<file path="src/rtl/timer_pkg.sv">
// Shared widths, response codes and requester FSM states for the timer request path.
package timer_pkg;

    localparam int DELAY_W = 5;
    localparam int LAT_W   = 6;

    typedef enum logic [1:0] {
        RSP_OK       = 2'd0,
        RSP_MISMATCH = 2'd1,
        RSP_TIMEOUT  = 2'd2,
        RSP_ZERO     = 2'd3
    } rsp_status_e;

    typedef enum logic [2:0] {
        REQ_IDLE,
        REQ_ISSUE,
        REQ_WAIT,
        REQ_GAP,
        REQ_REPORT
    } req_state_e;

    // A compliant timer answers a strobe carrying N exactly N+1 cycles later.
    function automatic logic [LAT_W-1:0] expected_latency(input logic [DELAY_W-1:0] delay);
        return LAT_W'(delay) + LAT_W'(1);
    endfunction

endpackage

</file>
<file path="src/rtl/timer_requester_if.sv">
// Host command/response port plus the timer request/completion wires of the requester.
interface timer_requester_if;

    logic                          cmd_valid;
    logic [timer_pkg::DELAY_W-1:0] cmd_delay;
    logic                          cmd_ready;
    logic [timer_pkg::DELAY_W-1:0] tmr_in;
    logic                          tmr_in_valid;
    logic                          tmr_out_valid;
    logic                          rsp_valid;
    logic                          rsp_ready;
    logic [1:0]                    rsp_status;
    logic [timer_pkg::LAT_W-1:0]   rsp_latency;
    logic                          err_spurious;

    modport master (
        input  cmd_valid, cmd_delay, tmr_out_valid, rsp_ready,
        output cmd_ready, tmr_in, tmr_in_valid, rsp_valid, rsp_status, rsp_latency, err_spurious
    );

    modport slave (
        output cmd_valid, cmd_delay, tmr_out_valid, rsp_ready,
        input  cmd_ready, tmr_in, tmr_in_valid, rsp_valid, rsp_status, rsp_latency, err_spurious
    );

endinterface

</file>
<file path="src/rtl/timer_requester_fifo.sv">
// Count-based synchronous FIFO; the head entry is visible on dout while not empty.
module sync_fifo #(
    parameter int WIDTH = 8,
    parameter int DEPTH = 4
) (
    input  logic             clk,
    input  logic             rst,
    input  logic             push,
    input  logic             pop,
    input  logic [WIDTH-1:0] din,
    output logic [WIDTH-1:0] dout,
    output logic             full,
    output logic             empty
);

    localparam int AW = (DEPTH > 1) ? $clog2(DEPTH) : 1;
    localparam int CW = $clog2(DEPTH + 1);
    localparam logic [CW-1:0] FULL_CNT = CW'(DEPTH);

    logic [WIDTH-1:0] mem [DEPTH];
    logic [AW-1:0]    wr_ptr;
    logic [AW-1:0]    rd_ptr;
    logic [CW-1:0]    count;
    logic             do_push;
    logic             do_pop;

    assign do_push = push && !full;
    assign do_pop  = pop && !empty;
    assign full    = (count == FULL_CNT);
    assign empty   = (count == '0);
    assign dout    = mem[rd_ptr];

    always_ff @(posedge clk) begin
        if (do_push) begin
            mem[wr_ptr] <= din;
        end
    end

    // Pointers wrap naturally because DEPTH is a power of two.
    always_ff @(posedge clk or posedge rst) begin
        if (rst) begin
            wr_ptr <= '0;
            rd_ptr <= '0;
            count  <= '0;
        end else begin
            if (do_push) begin
                wr_ptr <= wr_ptr + AW'(1);
            end
            if (do_pop) begin
                rd_ptr <= rd_ptr + AW'(1);
            end
            case ({do_push, do_pop})
                2'b10:   count <= count + CW'(1);
                2'b01:   count <= count - CW'(1);
                default: count <= count;
            endcase
        end
    end

endmodule

</file>
<file path="src/rtl/timer_requester.sv">
// Queues host delay commands, issues them to a timer one at a time and reports measured latency.
module timer_requester
    import timer_pkg::*;
#(
    parameter int DEPTH   = 4,
    parameter int TIMEOUT = 40
) (
    input  logic               clk,
    input  logic               rst,
    timer_requester_if.master  bus
);

    localparam logic [LAT_W-1:0] TIMEOUT_CNT = LAT_W'(TIMEOUT);
    localparam logic [LAT_W-1:0] LAT_MAX     = {LAT_W{1'b1}};

    req_state_e         state;
    req_state_e         state_next;
    logic               fifo_push;
    logic               fifo_pop;
    logic               fifo_full;
    logic               fifo_empty;
    logic [DELAY_W-1:0] fifo_dout;
    logic [DELAY_W-1:0] cur_delay;
    logic [DELAY_W-1:0] tmr_in_q;
    logic               tmr_in_valid_q;
    logic [LAT_W-1:0]   lat_cnt;
    logic               rsp_valid_q;
    rsp_status_e        rsp_status_q;
    logic [LAT_W-1:0]   rsp_latency_q;
    logic               err_spurious_q;
    logic               start_issue;
    logic               take_zero;
    logic               take_done;
    logic               take_timeout;
    logic               rsp_set;
    logic               rsp_clr;

    assign fifo_push     = bus.cmd_valid && !fifo_full;
    assign bus.cmd_ready = !fifo_full;

    sync_fifo #(
        .WIDTH (DELAY_W),
        .DEPTH (DEPTH)
    ) u_cmd_fifo (
        .clk   (clk),
        .rst   (rst),
        .push  (fifo_push),
        .pop   (fifo_pop),
        .din   (bus.cmd_delay),
        .dout  (fifo_dout),
        .full  (fifo_full),
        .empty (fifo_empty)
    );

    always_ff @(posedge clk or posedge rst) begin
        if (rst) begin
            state <= REQ_IDLE;
        end else begin
            state <= state_next;
        end
    end

    // Zero-delay commands skip the timer entirely since it never answers them.
    always_comb begin
        state_next   = state;
        fifo_pop     = 1'b0;
        start_issue  = 1'b0;
        take_zero    = 1'b0;
        take_done    = 1'b0;
        take_timeout = 1'b0;
        rsp_set      = 1'b0;
        rsp_clr      = 1'b0;
        case (state)
            REQ_IDLE: begin
                if (!fifo_empty) begin
                    fifo_pop = 1'b1;
                    if (fifo_dout == '0) begin
                        take_zero  = 1'b1;
                        rsp_set    = 1'b1;
                        state_next = REQ_REPORT;
                    end else begin
                        start_issue = 1'b1;
                        state_next  = REQ_ISSUE;
                    end
                end
            end
            REQ_ISSUE: state_next = REQ_WAIT;
            REQ_WAIT: begin
                if (bus.tmr_out_valid) begin
                    take_done  = 1'b1;
                    state_next = REQ_GAP;
                end else if (lat_cnt >= TIMEOUT_CNT) begin
                    take_timeout = 1'b1;
                    state_next   = REQ_GAP;
                end
            end
            REQ_GAP: begin
                rsp_set    = 1'b1;
                state_next = REQ_REPORT;
            end
            REQ_REPORT: begin
                if (bus.rsp_ready) begin
                    rsp_clr    = 1'b1;
                    state_next = REQ_IDLE;
                end
            end
            default: state_next = REQ_IDLE;
        endcase
    end

    // The counter reads 0 in the strobe cycle, so at completion it equals the cycle distance.
    always_ff @(posedge clk or posedge rst) begin
        if (rst) begin
            cur_delay      <= '0;
            tmr_in_q       <= '0;
            tmr_in_valid_q <= 1'b0;
            lat_cnt        <= '0;
            rsp_valid_q    <= 1'b0;
            rsp_status_q   <= RSP_OK;
            rsp_latency_q  <= '0;
            err_spurious_q <= 1'b0;
        end else begin
            tmr_in_valid_q <= start_issue;
            if (fifo_pop) begin
                cur_delay <= fifo_dout;
            end
            if (start_issue) begin
                tmr_in_q <= fifo_dout;
                lat_cnt  <= '0;
            end else if ((state == REQ_ISSUE || state == REQ_WAIT) && lat_cnt != LAT_MAX) begin
                lat_cnt <= lat_cnt + LAT_W'(1);
            end
            if (take_zero) begin
                rsp_status_q  <= RSP_ZERO;
                rsp_latency_q <= '0;
            end else if (take_done) begin
                rsp_status_q  <= (lat_cnt == expected_latency(cur_delay)) ? RSP_OK : RSP_MISMATCH;
                rsp_latency_q <= lat_cnt;
            end else if (take_timeout) begin
                rsp_status_q  <= RSP_TIMEOUT;
                rsp_latency_q <= LAT_MAX;
            end
            if (rsp_set) begin
                rsp_valid_q <= 1'b1;
            end else if (rsp_clr) begin
                rsp_valid_q <= 1'b0;
            end
            if (bus.tmr_out_valid && state != REQ_WAIT) begin
                err_spurious_q <= 1'b1;
            end
        end
    end

    assign bus.tmr_in       = tmr_in_q;
    assign bus.tmr_in_valid = tmr_in_valid_q;
    assign bus.rsp_valid    = rsp_valid_q;
    assign bus.rsp_status   = rsp_status_q;
    assign bus.rsp_latency  = rsp_latency_q;
    assign bus.err_spurious = err_spurious_q;

endmodule

</file>
<file path="src/flat_wrapper.sv">
// flat-port wrapper written by rule: the top's interface ports become plain ports
module timer_requester_flat import timer_pkg::*;
#(
    parameter int DEPTH   = 4,
    parameter int TIMEOUT = 40
)
  (clk, rst, bus_cmd_valid, bus_cmd_delay, bus_tmr_out_valid, bus_rsp_ready, bus_cmd_ready, bus_tmr_in, bus_tmr_in_valid, bus_rsp_valid, bus_rsp_status, bus_rsp_latency, bus_err_spurious);
  timer_requester_if bus_i ();
  input  logic clk;
  input  logic rst;
  input wire logic [$bits(bus_i.cmd_valid)-1:0] bus_cmd_valid;
  input wire logic [$bits(bus_i.cmd_delay)-1:0] bus_cmd_delay;
  input wire logic [$bits(bus_i.tmr_out_valid)-1:0] bus_tmr_out_valid;
  input wire logic [$bits(bus_i.rsp_ready)-1:0] bus_rsp_ready;
  output wire logic [$bits(bus_i.cmd_ready)-1:0] bus_cmd_ready;
  output wire logic [$bits(bus_i.tmr_in)-1:0] bus_tmr_in;
  output wire logic [$bits(bus_i.tmr_in_valid)-1:0] bus_tmr_in_valid;
  output wire logic [$bits(bus_i.rsp_valid)-1:0] bus_rsp_valid;
  output wire logic [$bits(bus_i.rsp_status)-1:0] bus_rsp_status;
  output wire logic [$bits(bus_i.rsp_latency)-1:0] bus_rsp_latency;
  output wire logic [$bits(bus_i.err_spurious)-1:0] bus_err_spurious;
  assign bus_i.cmd_valid = bus_cmd_valid;
  assign bus_i.cmd_delay = bus_cmd_delay;
  assign bus_i.tmr_out_valid = bus_tmr_out_valid;
  assign bus_i.rsp_ready = bus_rsp_ready;
  assign bus_cmd_ready = bus_i.cmd_ready;
  assign bus_tmr_in = bus_i.tmr_in;
  assign bus_tmr_in_valid = bus_i.tmr_in_valid;
  assign bus_rsp_valid = bus_i.rsp_valid;
  assign bus_rsp_status = bus_i.rsp_status;
  assign bus_rsp_latency = bus_i.rsp_latency;
  assign bus_err_spurious = bus_i.err_spurious;
  timer_requester #(.DEPTH(DEPTH), .TIMEOUT(TIMEOUT)) u_core (.clk(clk), .rst(rst), .bus(bus_i));
endmodule
</file>
<file path="config.mk">
export PLATFORM = ihp-sg13g2
export DESIGN_NAME = timer_requester_flat
export DESIGN_NICKNAME = d
export VERILOG_FILES = /design/src/rtl/timer_pkg.sv /design/src/rtl/timer_requester_if.sv /design/src/rtl/timer_requester_fifo.sv /design/src/rtl/timer_requester.sv /design/src/flat_wrapper.sv
export SDC_FILE = /design/constraint.sdc
export NUM_CORES = 1
export LEC_CHECK = 0
export ABC_AREA = 1
export ABC_CLOCK_PERIOD_IN_PS = 2500
export BUFFER_PORTS_ARGS = -buffer_cell sg13g2_buf_2
export CAP_MARGIN = 30
export CORE_MARGIN = 35
export CORE_UTILIZATION = 25
export CTS_CLUSTER_SIZE = 8
export DETAILED_ROUTE_END_ITERATION = 16
export PLACE_DENSITY_LB_ADDON = 0.08
export SYNTH_ARGS = -nofsm -noshare
export SYNTH_HDL_FRONTEND = slang
export SYNTH_HIERARCHICAL = 1
export SYNTH_SLANG_ARGS = --single-unit
</file>
<file path="constraint.sdc">
create_clock -name clk -period 2.5 [get_ports clk]
set_clock_uncertainty 0.1 [all_clocks]
set_input_delay 0.5 -clock clk [delete_from_list [all_inputs] [get_ports clk]]
set_output_delay 0.5 -clock clk [all_outputs]
set_load 0.005 [all_outputs]
</file>
# Word-level counts from Yosys, hierarchy flattened
# Memories as Yosys holds them, arrays and structs flattened.
# Cells that the tools add are included.
# totals
mem_bits_rw	20
regBits	37
wordCells	85
memories	1
# mem_list
memory	depth	word_bits	rd	rd_ports_with_merged_regs	write_ports	line	rtl
u_core.u_cmd_fifo.mem	4	5	1	0	1	timer_requester_fifo.sv:20	logic [WIDTH-1:0] mem [DEPTH];
# op_classes
order_cmp	1
reduce_logical	16
n_addsub	6
muxes	36
n_eq_ne	13
# op_table
op	count
$mux 6	5
$mux 1	20
$mux 3	5
$pmux 3 s5	1
$add 5x1->6 const B	1
$add 6x1->6 const B	1
$eq 3x2->1 const B	2
$eq 3x3->1 const B	2
$eq 6x6->1	1
$ge 6x6->1 const B	1
$logic_not 3->1	2
$mux 2	3
$ne 3x2->1 const B	2
$ne 6x6->1 const B	1
$pmux 3 s2	1
$reduce_bool 2->1	3
$logic_and 1x1->1	5
$logic_not 5->1	1
$add 2x1->2 const B	2
$ne 2x2->1 const B	2
$add 3x1->3 const B	1
$eq 3x1->1 const B	1
$reduce_and 3->1	1
$reduce_bool 3->1	1
other kinds (6)	7

# Depth between registers and ports, before layout
# Gate-level depths: netlist of the first run.
# depth
depth_word	7
ltp_mapped	11
depth_no_buf	10

# Modules after synthesis
# The synthesis of the first run kept the hierarchy.
# modules_own_cells
mod	area_each_um2	n_inst	cells_per_inst	seq_area_each_um2
timer_requester	2665.4	1	175	1469.7
sync_fifo	2344.0	1	145	1322.7

# Worst setup path before layout of the first run
# Ideal clock, no wire load.
# synth_timing
path_type	in2reg
from	in bus_cmd_valid
to	mem u_core/u_cmd_fifo/mem[1][0] (netlist bit)
t_arrival_ps	1038
path_stages	6
slack_ps	1235
setup_time_ps	127
required_ps	2273
n_path_buf	1
cell_sequence	nor2b_1 -> inv_1 -> a21oi_2 -> nand3_1 -> buf_4 -> o21ai_1
# synth_between
elab_chain_cells	4
# synth_lines
element	line	rtl
start, declared	flat_wrapper.sv:11	input wire logic [$bits(bus_i.cmd_valid)-1:0] bus_cmd_valid;
$logic_and 1x1->1	timer_requester.sv:38	assign fifo_push = bus.cmd_valid && !fifo_full;
$logic_and 1x1->1	timer_requester_fifo.sv:27	assign do_push = push && !full;
$mux 1	timer_requester_fifo.sv:34	if (do_push) begin
$mux 1 (implied by the code)	timer_requester_fifo.sv:35	mem[wr_ptr] <= din;
end, declared	timer_requester_fifo.sv:20	
# No other way between the ends.

# Worst setup path after layout of the first run
# layout_timing
from	reg u_core.u_cmd_fifo.rd_ptr[0]
to	reg u_core.lat_cnt[4]
# layout_between
elab_chain_cells	6
elab_cells_between_ends	7
# layout_lines
element	line	rtl
start, declared	timer_requester_fifo.sv:22	logic [AW-1:0] rd_ptr;
start signal, assigned	timer_requester_fifo.sv:50	rd_ptr <= rd_ptr + AW'(1);
$mem_v2 4x5 (*)	--	
named net u_core.fifo_dout[3]	timer_requester.sv:22	logic [DELAY_W-1:0] fifo_dout;
$logic_not 5->1 (*)	timer_requester.sv:77	if (fifo_dout == '0) begin
$mux 1 (*)	timer_requester.sv:77	
$mux 1 (*)	timer_requester.sv:75	if (!fifo_empty) begin
$mux 1 (*)	timer_requester.sv:73	case (state)
named net u_core.start_issue	timer_requester.sv:31	logic start_issue;
$mux 6 or $reduce_bool 2->1 (tied branches)	--	
end signal, assigned	timer_requester.sv:131	lat_cnt <= lat_cnt + LAT_W'(1);
end, declared	timer_requester.sv:26	logic [LAT_W-1:0] lat_cnt;
# The timed path passes the listed nets; every way through them passes the cells marked *.
# A chain may end at the register's enable or synchronous reset.

==> impl_metrics.csv, run 1 <==
group,metric,value,unit
run_status,run_status,"finished, violations left",
run_status,violations,"fanout limit",
critical_path,cpPeakStageDelay,0.24,ns
cells_and_area,antenna_cells,0,
clock_tree,clkSlewWorstSetupHoldPaths,0.03,ns
clock_tree,cts.htree.levels,4,
place,dpl-instance-area,5400,um^2
global_routing,grt-ovfl-total,0,
floorplan,dieWidth,212,um
sta,max_slew.worst_pin.slew,0.235,ns
critical_path,endpoint_kind,"flop",
clock_tree,cts_root_buffer,"buf_8",
drt,wl_metal3,4360,um
place,dp_hpwl,7150,um
critical_path,cp_slowest_cell,"dfrbpq_1",
drt,antenna_left,0,
clock_tree,cts_hold_buf,0,
cells_and_area,areaGrowthSynthToFinish,23.4,%
drt,vias,2108,
critical_path,crit_family,"buffers and inverters",
sta,max-slew-margin-rel,90.6,%
sta,hold_viol,0,
clock_tree,cts_resized,0,
global_routing,grt_pass1_wl,14200,um
floorplan,tap_cells,0,
sta,finalSetupViolCount,0,
yosys,syn_area,5010,um^2
yosys,netlist.area_leader.share,55.7,%
critical_path,start_kind,"flop",
drt,drc,0,
critical_path,cp.required,2.56,ns
yosys,synth_area_leader_cell,"dfrbpq_1",
yosys,synth_top_flop_cell,"dfrbpq_1",
floorplan,start_util,26.1,%
drt,vias_per_cell,5.34,
clock_tree,clkLatencyLatePin,0.29,ns
yosys,synth_area_leaders,"dfrbpq_1 56%, nand2_1 10%, o21ai_1 9.1%, inv_1 5.0%, a21oi_1 3.4%",
sta,rsz0062_at_grt,"false",
cells_and_area,layout.nets,400,
sta,fin_crit,1.67,ns
yosys,synth_warnings,5,
cells_and_area,drive_gt1_share,15.2,%
drt,wl_metal4,21,um
drt,wl_metal2,4820,um
sta,drv_fanout,1,
critical_path,crit_fanout,6,
yosys,post_synth.cell_area_avg,15.7,um^2
yosys,ys_types,29,
worst_hold_path,min_path_cells,1,
global_routing,grt_start_max_net_pins,17,
critical_path,cp.depth,11,
yosys,synth.most_common_cell,"nand2_1",
sta,slew_violations,0,
sta,fmax,598,MHz
clock_tree,cts_buffer_depth,2,
critical_path,cp.arrival,1.74,ns
clock_tree,cts_made_buffers,17,
run,maxCapViolCount,0,
clock_tree,clock_sinks,57,
place,gp_congestion,0.474,
drt,first_pass_iters,4,
yosys,syn_inst,320,
sta,finalSetupTns,0,ns
pwr,p_leak,0.847,uW
place,io_buffers,26,
floorplan,io_pins,27,
floorplan,std_cell_rows,36,
cells_and_area,final_area,6180,um^2
clock_tree,cts_tree,"done",
global_routing,grt_pass1_vias,2239,
worst_hold_path,hold_path.class,"reg2reg",
floorplan,dieArea,44800,um^2
drt,wirelength,9200,um
global_routing,antenna_found_initial,0,
yosys,yosysSeqAreaShare,55.7,%
clock_tree,postCtsSetupBuffers,0,
floorplan,die_h,212,um
critical_path,path_cells,"inv_1 > buf_1 > nand2_1 > a22oi_1 > nor3_1 > nand2_1 > nand2_2 > inv_4 > buf_1 > a21o_1 > a21oi_1",
yosys,synth-seq-cells,57,
sta,min_period_over_period,66.9,%
pwr,irDropWorstVdd,29.1,mV
drt,initialDrtViolationCount,49,
yosys,synth_common_cells,"70 x nand2_1, 57 x dfrbpq_1, 50 x o21ai_1",
critical_path,crit_type,"reg2reg",
floorplan,core_area,19200,um^2
critical_path,r2r_cells,11,
critical_path,cp_num_buf_inv,4,
pwr,power_density,689,nW/um^2
drt,wl_per_cell,23.3,um
global_routing,grt_use_total,2.89,%
## per-layer routing
metal | GRT usage [%] | part of all wire, % | vias up
Metal5 | 0 | 0 | -
Metal4 | 0 | 0.23 | 0
Metal3 | 5.09 | 47 | 8
Metal2 | 6.63 | 52 | 897
Metal1 | - | - | 1203
## cells in the final DEF, fill, tap and decap left out, types with 2 or more instances in the layout
cell      synthesis  routed
nand2_1          70      70
dfrbpq_1         57      57
inv_1            46      53
o21ai_1          50      50
buf_2             1      26
tiehi             1      20
a21oi_1          19      19
buf_16            0      16
nand3_1          14      14
nor2_1           13      13
buf_1             2      13
xnor2_1           9       9
nand2_2           5       5
a22oi_1           5       5
nor2_2            4       4
a21o_1            2       2
a21oi_2           2       2
nor3_1            2       2
inv_2             2       2
nor2b_1           2       2
xor2_1            2       2
## sequential cells by signal (all words and copies together), names as in the netlist, 2 cells and up
name                      cells
u_core/u_cmd_fifo/mem        20
u_core/bus.rsp_status         2
u_core/state                  3
u_core/u_cmd_fifo/rd_ptr      2
u_core/u_cmd_fifo/wr_ptr      2
u_core/lat_cnt                6
u_core/cur_delay              5
u_core/u_cmd_fifo/count       3
u_core/bus.rsp_latency        6
u_core/bus.tmr_in             5
## logic make-up after synthesis
group,synth area share [%]
mux,0.362
simple gates,18.8
compound gates,14.7
buf+inv,7.14
other cells,0.145
flops,55.7
xor+xnor,3.19
## power by group
part	internal (uW)	switching [uW]
registers	1800	187
logic	383	568
clock network	963	360
## path summary, 6_finish.rpt
path	to	startpoint	slack, ns
max reg2reg	u_core/lat_cnt[4]$_DFFE_PP0P_	u_core/u_cmd_fifo/rd_ptr[0]$_DFFE_PP0P_	0.83
max	u_core/lat_cnt[4]$_DFFE_PP0P_	u_core/u_cmd_fifo/rd_ptr[0]$_DFFE_PP0P_	0.83
min in group asynchronous	u_core/bus.rsp_valid$_DFFE_PP0P_	rst	0.42
min	u_core/bus.err_spurious$_DFFE_PP0P_	u_core/bus.err_spurious$_DFFE_PP0P_	0.18
min reg2reg	u_core/bus.err_spurious$_DFFE_PP0P_	u_core/bus.err_spurious$_DFFE_PP0P_	0.18
max in group asynchronous	u_core/lat_cnt[4]$_DFFE_PP0P_	rst	1.40
## worst register-to-register path: cells and delay by family, from the launching register on
family / cells / stage delay, ns
flip-flops: 1 / 0.24
buffers and inverters: 4 / 0.46
AND/OR/NAND/NOR: 4 / 0.45
AO/OA/AOI/OAI: 3 / 0.29
## final cells by class
cell class / instances / area (um^2)
clock buffers: 17 / 749
clock inverters: 7 / 38.1
fillers: 1277 / 13000
inverters: 49 / 276
multi-input cells: 206 / 1850
flip-flops and latches: 57 / 2790
tie cells: 20 / 145
repair buffers: 39 / 330
## through the flow
step / power [uW] / instances / hold slack [ns] / worst slack [ns] / utilization [%]
6_report: 4260 / 395 / 0.182 / 0.828 / 32.2
5_1_grt: 4520 / 395 / 0.188 / 0.620 / 32.2
4_1_cts: 4330 / 395 / 0.185 / 0.782 / 32.2
3_5_place_dp: 2980 / 371 / 0.176 / 0.786 / 28.1
3_3_place_gp: 2990 / 371 / 0.174 / 0.781 / 28.1
2_1_floorplan: 2650 / 339 / 0.168 / 1.17 / -
(Power assumes the default switching activity.)
==> inputs of run 2 (changes only) <==
--- a/config.mk
+++ b/config.mk
@@ -6,7 +6,7 @@
 export NUM_CORES = 1
 export LEC_CHECK = 0
 export ABC_AREA = 1
-export ABC_CLOCK_PERIOD_IN_PS = 2500
+export ABC_CLOCK_PERIOD_IN_PS = 1350
 export BUFFER_PORTS_ARGS = -buffer_cell sg13g2_buf_2
 export CAP_MARGIN = 30
 export CORE_MARGIN = 35
==> constraint.sdc (replaced) <==
create_clock -name clk -period 1.35 [get_ports clk]
set_clock_uncertainty 0.1 [all_clocks]
set_input_delay 0.27 -clock clk [delete_from_list [all_inputs] [get_ports clk]]
set_output_delay 0.27 -clock clk [all_outputs]
set_load 0.005 [all_outputs]
==> run 2 against run 1 <==
Against the previous run:
- the flow still finishes with violations (fanout limit)
- first-iteration DRC count increased by 96%
- total power up 90%
- cell count is 5.6% higher
- global-route usage up 0.15 points
- via count up 8.4%
- routed wire length rose by 5.5%
- sequential power grew 82%
- die area is the same
- critical endpoint is now u_core/lat_cnt[2]$_DFFE_PP0P_
- highest routed layer unchanged
==> impl_metrics.csv, run 2 (synthesis gave the netlist of run 1 again) <==
group,metric,value,unit
floorplan,tap_cells,0,
sta,finalSetupViolCount,0,
pwr,p_leak,0.830,uW
clock_tree,cts_tree,"done",
pwr,swShare,26.3,%
global_routing,grt-ovfl-total,0,
place,io_buffers,26,
clock_tree,clkSlewWorstSetupHoldPaths,0.03,ns
place,dp_hpwl,7470,um
sta,fin_crit,1.25,ns
pwr,power_density,1260,nW/um^2
sta,fmax,800,MHz
sta,hold_viol,0,
critical_path,crit_type,"reg2reg",
global_routing,grt_pass1_vias,2418,
place,dp.cells,386,
pwr,pwr-share-seq,44.8,%
sta,max_slew.worst_pin.slew,0.234,ns
critical_path,start_kind,"flop",
critical_path,endpoint_kind,"flop",
worst_hold_path,hold_path.class,"in2reg",
sta,drv_fanout,1,
critical_path,cp.required,1.43,ns
drt,wl_metal3,4640,um
cells_and_area,stdcell_count,417,
cells_and_area,multiInputGateArea,1870,um^2
cells_and_area,layout.nets,422,
run_status,run_status,"finished, violations left",
drt,antenna_left,0,
drt,wl_metal2,4950,um
pwr,p_int,5970,uW
cells_and_area,final_area,6410,um^2
place,gp_congestion,0.475,
drt,wl_per_cell,23.3,um
critical_path,cp.arrival,1.33,ns
global_routing,grt_use_total,3.04,%
cells_and_area,seqCellArea,2790,um^2
cells_and_area,largest_reg_flops,20,
global_routing,grt_pass1_wl,15300,um
pwr,p_comb_share,24.8,%
cells_and_area,fin_util,33.4,%
clock_tree,cts.htree.levels,4,
pwr,power.switching,2130,uW
sta,max-slew-margin-rel,90.7,%
drt,initialDrtViolationCount,96,
global_routing,antenna_found_initial,0,
floorplan,std_cell_rows,36,
clock_tree,clock_sinks,57,
clock_tree,cts_made_buffers,17,
drt,wl_metal4,115,um
drt,wirelength,9710,um
clock_tree,cts_buffer_depth,2,
cells_and_area,drive_gt1_share,17.5,%
floorplan,core_area,19200,um^2
floorplan,io_pins,27,
floorplan,dieWidth,212,um
pwr,power_frac_clock,30.4,%
drt,first_pass_iters,4,
floorplan,dieArea,44800,um^2
cells_and_area,final_common_cell,"nand2_1",
cells_and_area,most-common-layout-cells,"69 x nand2_1, 56 x dfrbpq_1, 53 x inv_1, 50 x o21ai_1, 30 x buf_2",
sta,finalSetupTns,0,ns
cells_and_area,areaGrowthSynthToFinish,28.0,%
drt,drc,0,
run_status,violations,"fanout limit",
cells_and_area,fillers,1294,
cells_and_area,antenna_cells,0,
floorplan,start_util,26.1,%
clock_tree,cts_root_buffer,"buf_8",
cells_and_area,top_register,"u_core/u_cmd_fifo/mem",
global_routing,grt_start_max_net_pins,17,
sta,slew_violations,0,
run,maxCapViolCount,0,
critical_path,crit_fanout,8,
place,pre_cts_ws,0.0504,ns
drt,vias,2285,
place,dpl-instance-area,5540,um^2
clock_tree,clkLatencyLatePin,0.29,ns
drt,vias_per_cell,5.48,
sta,setup_ws,0.100,ns
floorplan,die_h,212,um
sta,min_period_over_period,92.6,%
pwr,irDropWorstVdd,10.1,mV
run 2: what timing repair did:
item                                    4_1_cts  5_1_grt
gates resized for setup                       0        5
hold buffers                                  0        0
endpoints found under the setup margin        0       31
setup buffers                                 0        7
run 2: worst paths after layout:
kind                                                              start                                   end  slack (ns)  cells past startpoint
worst min register to register      u_core/bus.err_spurious$_DFFE_PP0P_   u_core/bus.err_spurious$_DFFE_PP0P_        0.18                      1
worst max register to register  u_core/u_cmd_fifo/rd_ptr[0]$_DFFE_PP0P_         u_core/lat_cnt[2]$_DFFE_PP0P_        0.10                      9
max in group asynchronous                                           rst  u_core/bus.rsp_status[0]$_DFFE_PP0P_        0.59                      3
min in group asynchronous                                           rst       u_core/cur_delay[4]$_DFFE_PP0P_        0.25                      2
worst min-delay path                                  bus_tmr_out_valid   u_core/bus.err_spurious$_DFFE_PP0P_        0.08                      2
worst max-delay path            u_core/u_cmd_fifo/rd_ptr[0]$_DFFE_PP0P_         u_core/lat_cnt[2]$_DFFE_PP0P_        0.10                      9
run 2: worst max-delay path, cell delays in order, from the launching register on:
cell and delay, ns:
dfrbpq_1 0.18, buf_2 0.11, a21oi_1 0.08, a22oi_1 0.12
nor3_2 0.12, nand2_2 0.10, nand2_2 0.06, buf_1 0.11
nand3_1 0.09, nand2_1 0.05
run 2: power groups by stage:
stage	Sequential, uW	Clock [uW]	Combinational (uW)
2_1_floorplan	3600	0	1310
3_3_place_gp	3660	0	1980
3_5_place_dp	3660	0	1970
4_1_cts	3640	2520	1980
5_1_grt	3700	2590	2310
6_report	3630	2460	2010
run 2: layout make-up:
cell class / count / area share (%)
Timing Repair Buffer: 61 / 8.46
Sequential cell: 57 / 43.6
Multi-Input combinational cell: 206 / 29.1
Clock buffer: 17 / 11.7
Tie cell: 20 / 2.26
Clock inverter: 7 / 0.594
Inverter: 49 / 4.30
run 2: through the flow:
step           hold WS (ns)  power (uW)
2_1_floorplan         0.168        4900
3_3_place_gp          0.175        5640
3_5_place_dp          0.177        5630
4_1_cts              0.0675        8140
5_1_grt              0.0623        8600
6_report             0.0814        8100
run 2: metal layers:
layer   track usage (%)  part of all wire [%]
Metal2             7.09                    51
Metal3             5.26                    48
Metal4                0                   1.2
Metal5                0                     0
==> inputs of run 3 (changes only) <==
==> constraint.sdc (replaced) <==
create_clock -name clk -period 1.35 [get_ports clk]
set_clock_uncertainty 0.1 [all_clocks]
set_input_delay 0.2025 -clock clk [delete_from_list [all_inputs] [get_ports clk]]
set_output_delay 0.2025 -clock clk [all_outputs]
set_load 0.005 [all_outputs]
==> run 3 against run 2 <==
Against the previous run:
- the run still ends with fanout limit unresolved
- clock power about the same
- die area unchanged
- hold slack got worse by 0.031 ns
- sequential cell count unchanged
- utilization decreased by 0.085 points
- non-clock buffer count decreased by 2
- highest routed layer unchanged
- critical endpoint is now u_core/lat_cnt[4]$_DFFE_PP0P_
- routed wire length decreased by 1.9%
- critical path depth increased by 1
==> impl_metrics.csv, run 3 (synthesis gave the netlist of run 1 again) <==
group,metric,value,unit
critical_path,r2r_setup_slack,0.11,ns
clock_tree,cts.htree.levels,4,
global_routing,antenna_found_initial,0,
drt,first_pass_iters,4,
sta,drv_fanout,1,
run_status,run_status,"finished, violations left",
sta,hold_viol,0,
cells_and_area,most-common-layout-cells,"69 x nand2_1, 57 x dfrbpq_1, 53 x inv_1, 50 x o21ai_1, 30 x buf_2",
floorplan,core_area,19200,um^2
clock_tree,clkLatencyLatePin,0.29,ns
floorplan,dieWidth,212,um
sta,slew_violations,0,
sta,min_period_over_period,92.2,%
run_status,violations,"fanout limit",
drt,wirelength,9530,um
drt,antenna_left,0,
drt,wl_per_cell,23.0,um
place,io_buffers,26,
sta,finalSetupTns,0,ns
cells_and_area,areaGrowthSynthToFinish,27.7,%
cells_and_area,final_common_cell,"nand2_1",
drt,initialDrtViolationCount,79,
critical_path,endpoint_kind,"flop",
critical_path,crit_type,"reg2reg",
critical_path,cp.required,1.42,ns
floorplan,start_util,26.1,%
sta,max-slew-margin-rel,90.7,%
critical_path,crit_fanout,8,
global_routing,grt_use_total,3.02,%
pwr,power_density,1260,nW/um^2
drt,vias,2182,
global_routing,grt_pass1_vias,2327,
cells_and_area,largest_reg_flops,20,
clock_tree,clkSlewWorstSetupHoldPaths,0.03,ns
cells_and_area,drive_gt1_share,17.3,%
floorplan,dieArea,44800,um^2
floorplan,io_pins,27,
floorplan,tap_cells,0,
clock_tree,cts_root_buffer,"buf_8",
sta,fin_crit,1.24,ns
worst_hold_path,hold_path.class,"in2reg",
sta,holdWs,0.0501,ns
clock_tree,cts_made_buffers,17,
global_routing,grt_start_max_net_pins,17,
critical_path,cp.arrival,1.31,ns
drt,vias_per_cell,5.26,
place,dp_hpwl,7470,um
clock_tree,cts_buffer_depth,2,
sta,max_slew.worst_pin.slew,0.233,ns
global_routing,grt-ovfl-total,0,
place,gp_congestion,0.475,
cells_and_area,antenna_cells,0,
sta,finalSetupViolCount,0,
drt,drc,0,
critical_path,start_kind,"flop",
sta,fmax,803,MHz
pwr,p_leak,0.832,uW
floorplan,std_cell_rows,36,
cells_and_area,top_register,"u_core/u_cmd_fifo/mem",
clock_tree,clock_sinks,57,
global_routing,grt_pass1_wl,14900,um
run,maxCapViolCount,0,
cells_and_area,layout.nets,420,
pwr,irDropWorstVdd,13.1,mV
floorplan,die_h,212,um
clock_tree,cts_tree,"done",
run 3: changes by cell type in the layout (fill, tap and decap cells not counted):
cell and delta:
buf_1 -3, buf_4 +1, buf_8 -1, dfrbpq_1 +1, dfrbpq_2 -1, dlygate4sd3_1 +1
run 3: power by group:
| group | internal (uW) | switching [uW] |
|---|---|---|
| Combinational | 834 | 1150 |
| Clock | 1780 | 657 |
| Sequential | 3330 | 290 |
| Total | 5950 | 2100 |
run 3: final timing paths:
check | cells past startpoint | from | endpoint
worst max-delay path | 10 | u_core/u_cmd_fifo/rd_ptr[0]$_DFFE_PP0P_ | u_core/lat_cnt[4]$_DFFE_PP0P_
worst min-delay path | 3 | bus_cmd_delay[3] | u_core/u_cmd_fifo/mem[1][3]$_DFFE_PP_
worst max register to register | 10 | u_core/u_cmd_fifo/rd_ptr[0]$_DFFE_PP0P_ | u_core/lat_cnt[4]$_DFFE_PP0P_
worst min register to register | 1 | u_core/bus.err_spurious$_DFFE_PP0P_ | u_core/bus.err_spurious$_DFFE_PP0P_
max in group asynchronous | 3 | rst | u_core/bus.rsp_status[0]$_DFFE_PP0P_
min in group asynchronous | 2 | rst | u_core/bus.tmr_in[4]$_DFFE_PP0P_
run 3: layer usage:
metal	track usage, %	part of all wire (%)	up-vias	wire [um]
Metal1	-	-	1241	-
Metal2	7.21	54	939	5110
Metal3	5.06	46	2	4410
Metal4	0	0.10	0	10
Metal5	0	0	-	0
run 3: area by class of cell:
cell class                      instances  area (um^2)
Fill cell                            1293        12800
Sequential cell                        57         2790
Multi-Input combinational cell        206         1870
Clock buffer                           17          749
Timing Repair Buffer                   59          528
Inverter                               49          276
Tie cell                               20          145
Clock inverter                          7         38.1
run 3: repair_timing:
action,in CTS,in global routing
endpoints found under the hold margin,0,1
setup endpoints to repair,0,32
setup buffers,0,4
resized for setup,0,6
hold buffers,0,1
run 3: metrics by stage:
stage | instance area [um^2] | total power, uW | setup slack, ns | utilization (%) | std cells
after CTS | 6330 | 8130 | 0.0264 | 32.9 | 410
after floorplan | 5150 | 4900 | 0.143 | - | 339
after global routing | 6400 | 8570 | -0.000801 | 33.3 | 415
after detailed placement | 5540 | 5630 | 0.0387 | 28.8 | 386
final | 6400 | 8050 | 0.105 | 33.3 | 415
after global placement | 5540 | 5640 | 0.0402 | 28.8 | 386
run 3: worst max-delay path, cell delays in order (launching register included):
cell	delay, ns
dfrbpq_1	0.20
inv_1	0.06
buf_2	0.10
nand2_1	0.04
a22oi_1	0.10
nor3_2	0.12
nand2_2	0.11
nand2_2	0.07
inv_4	0.06
a21o_1	0.11
a21oi_1	0.06
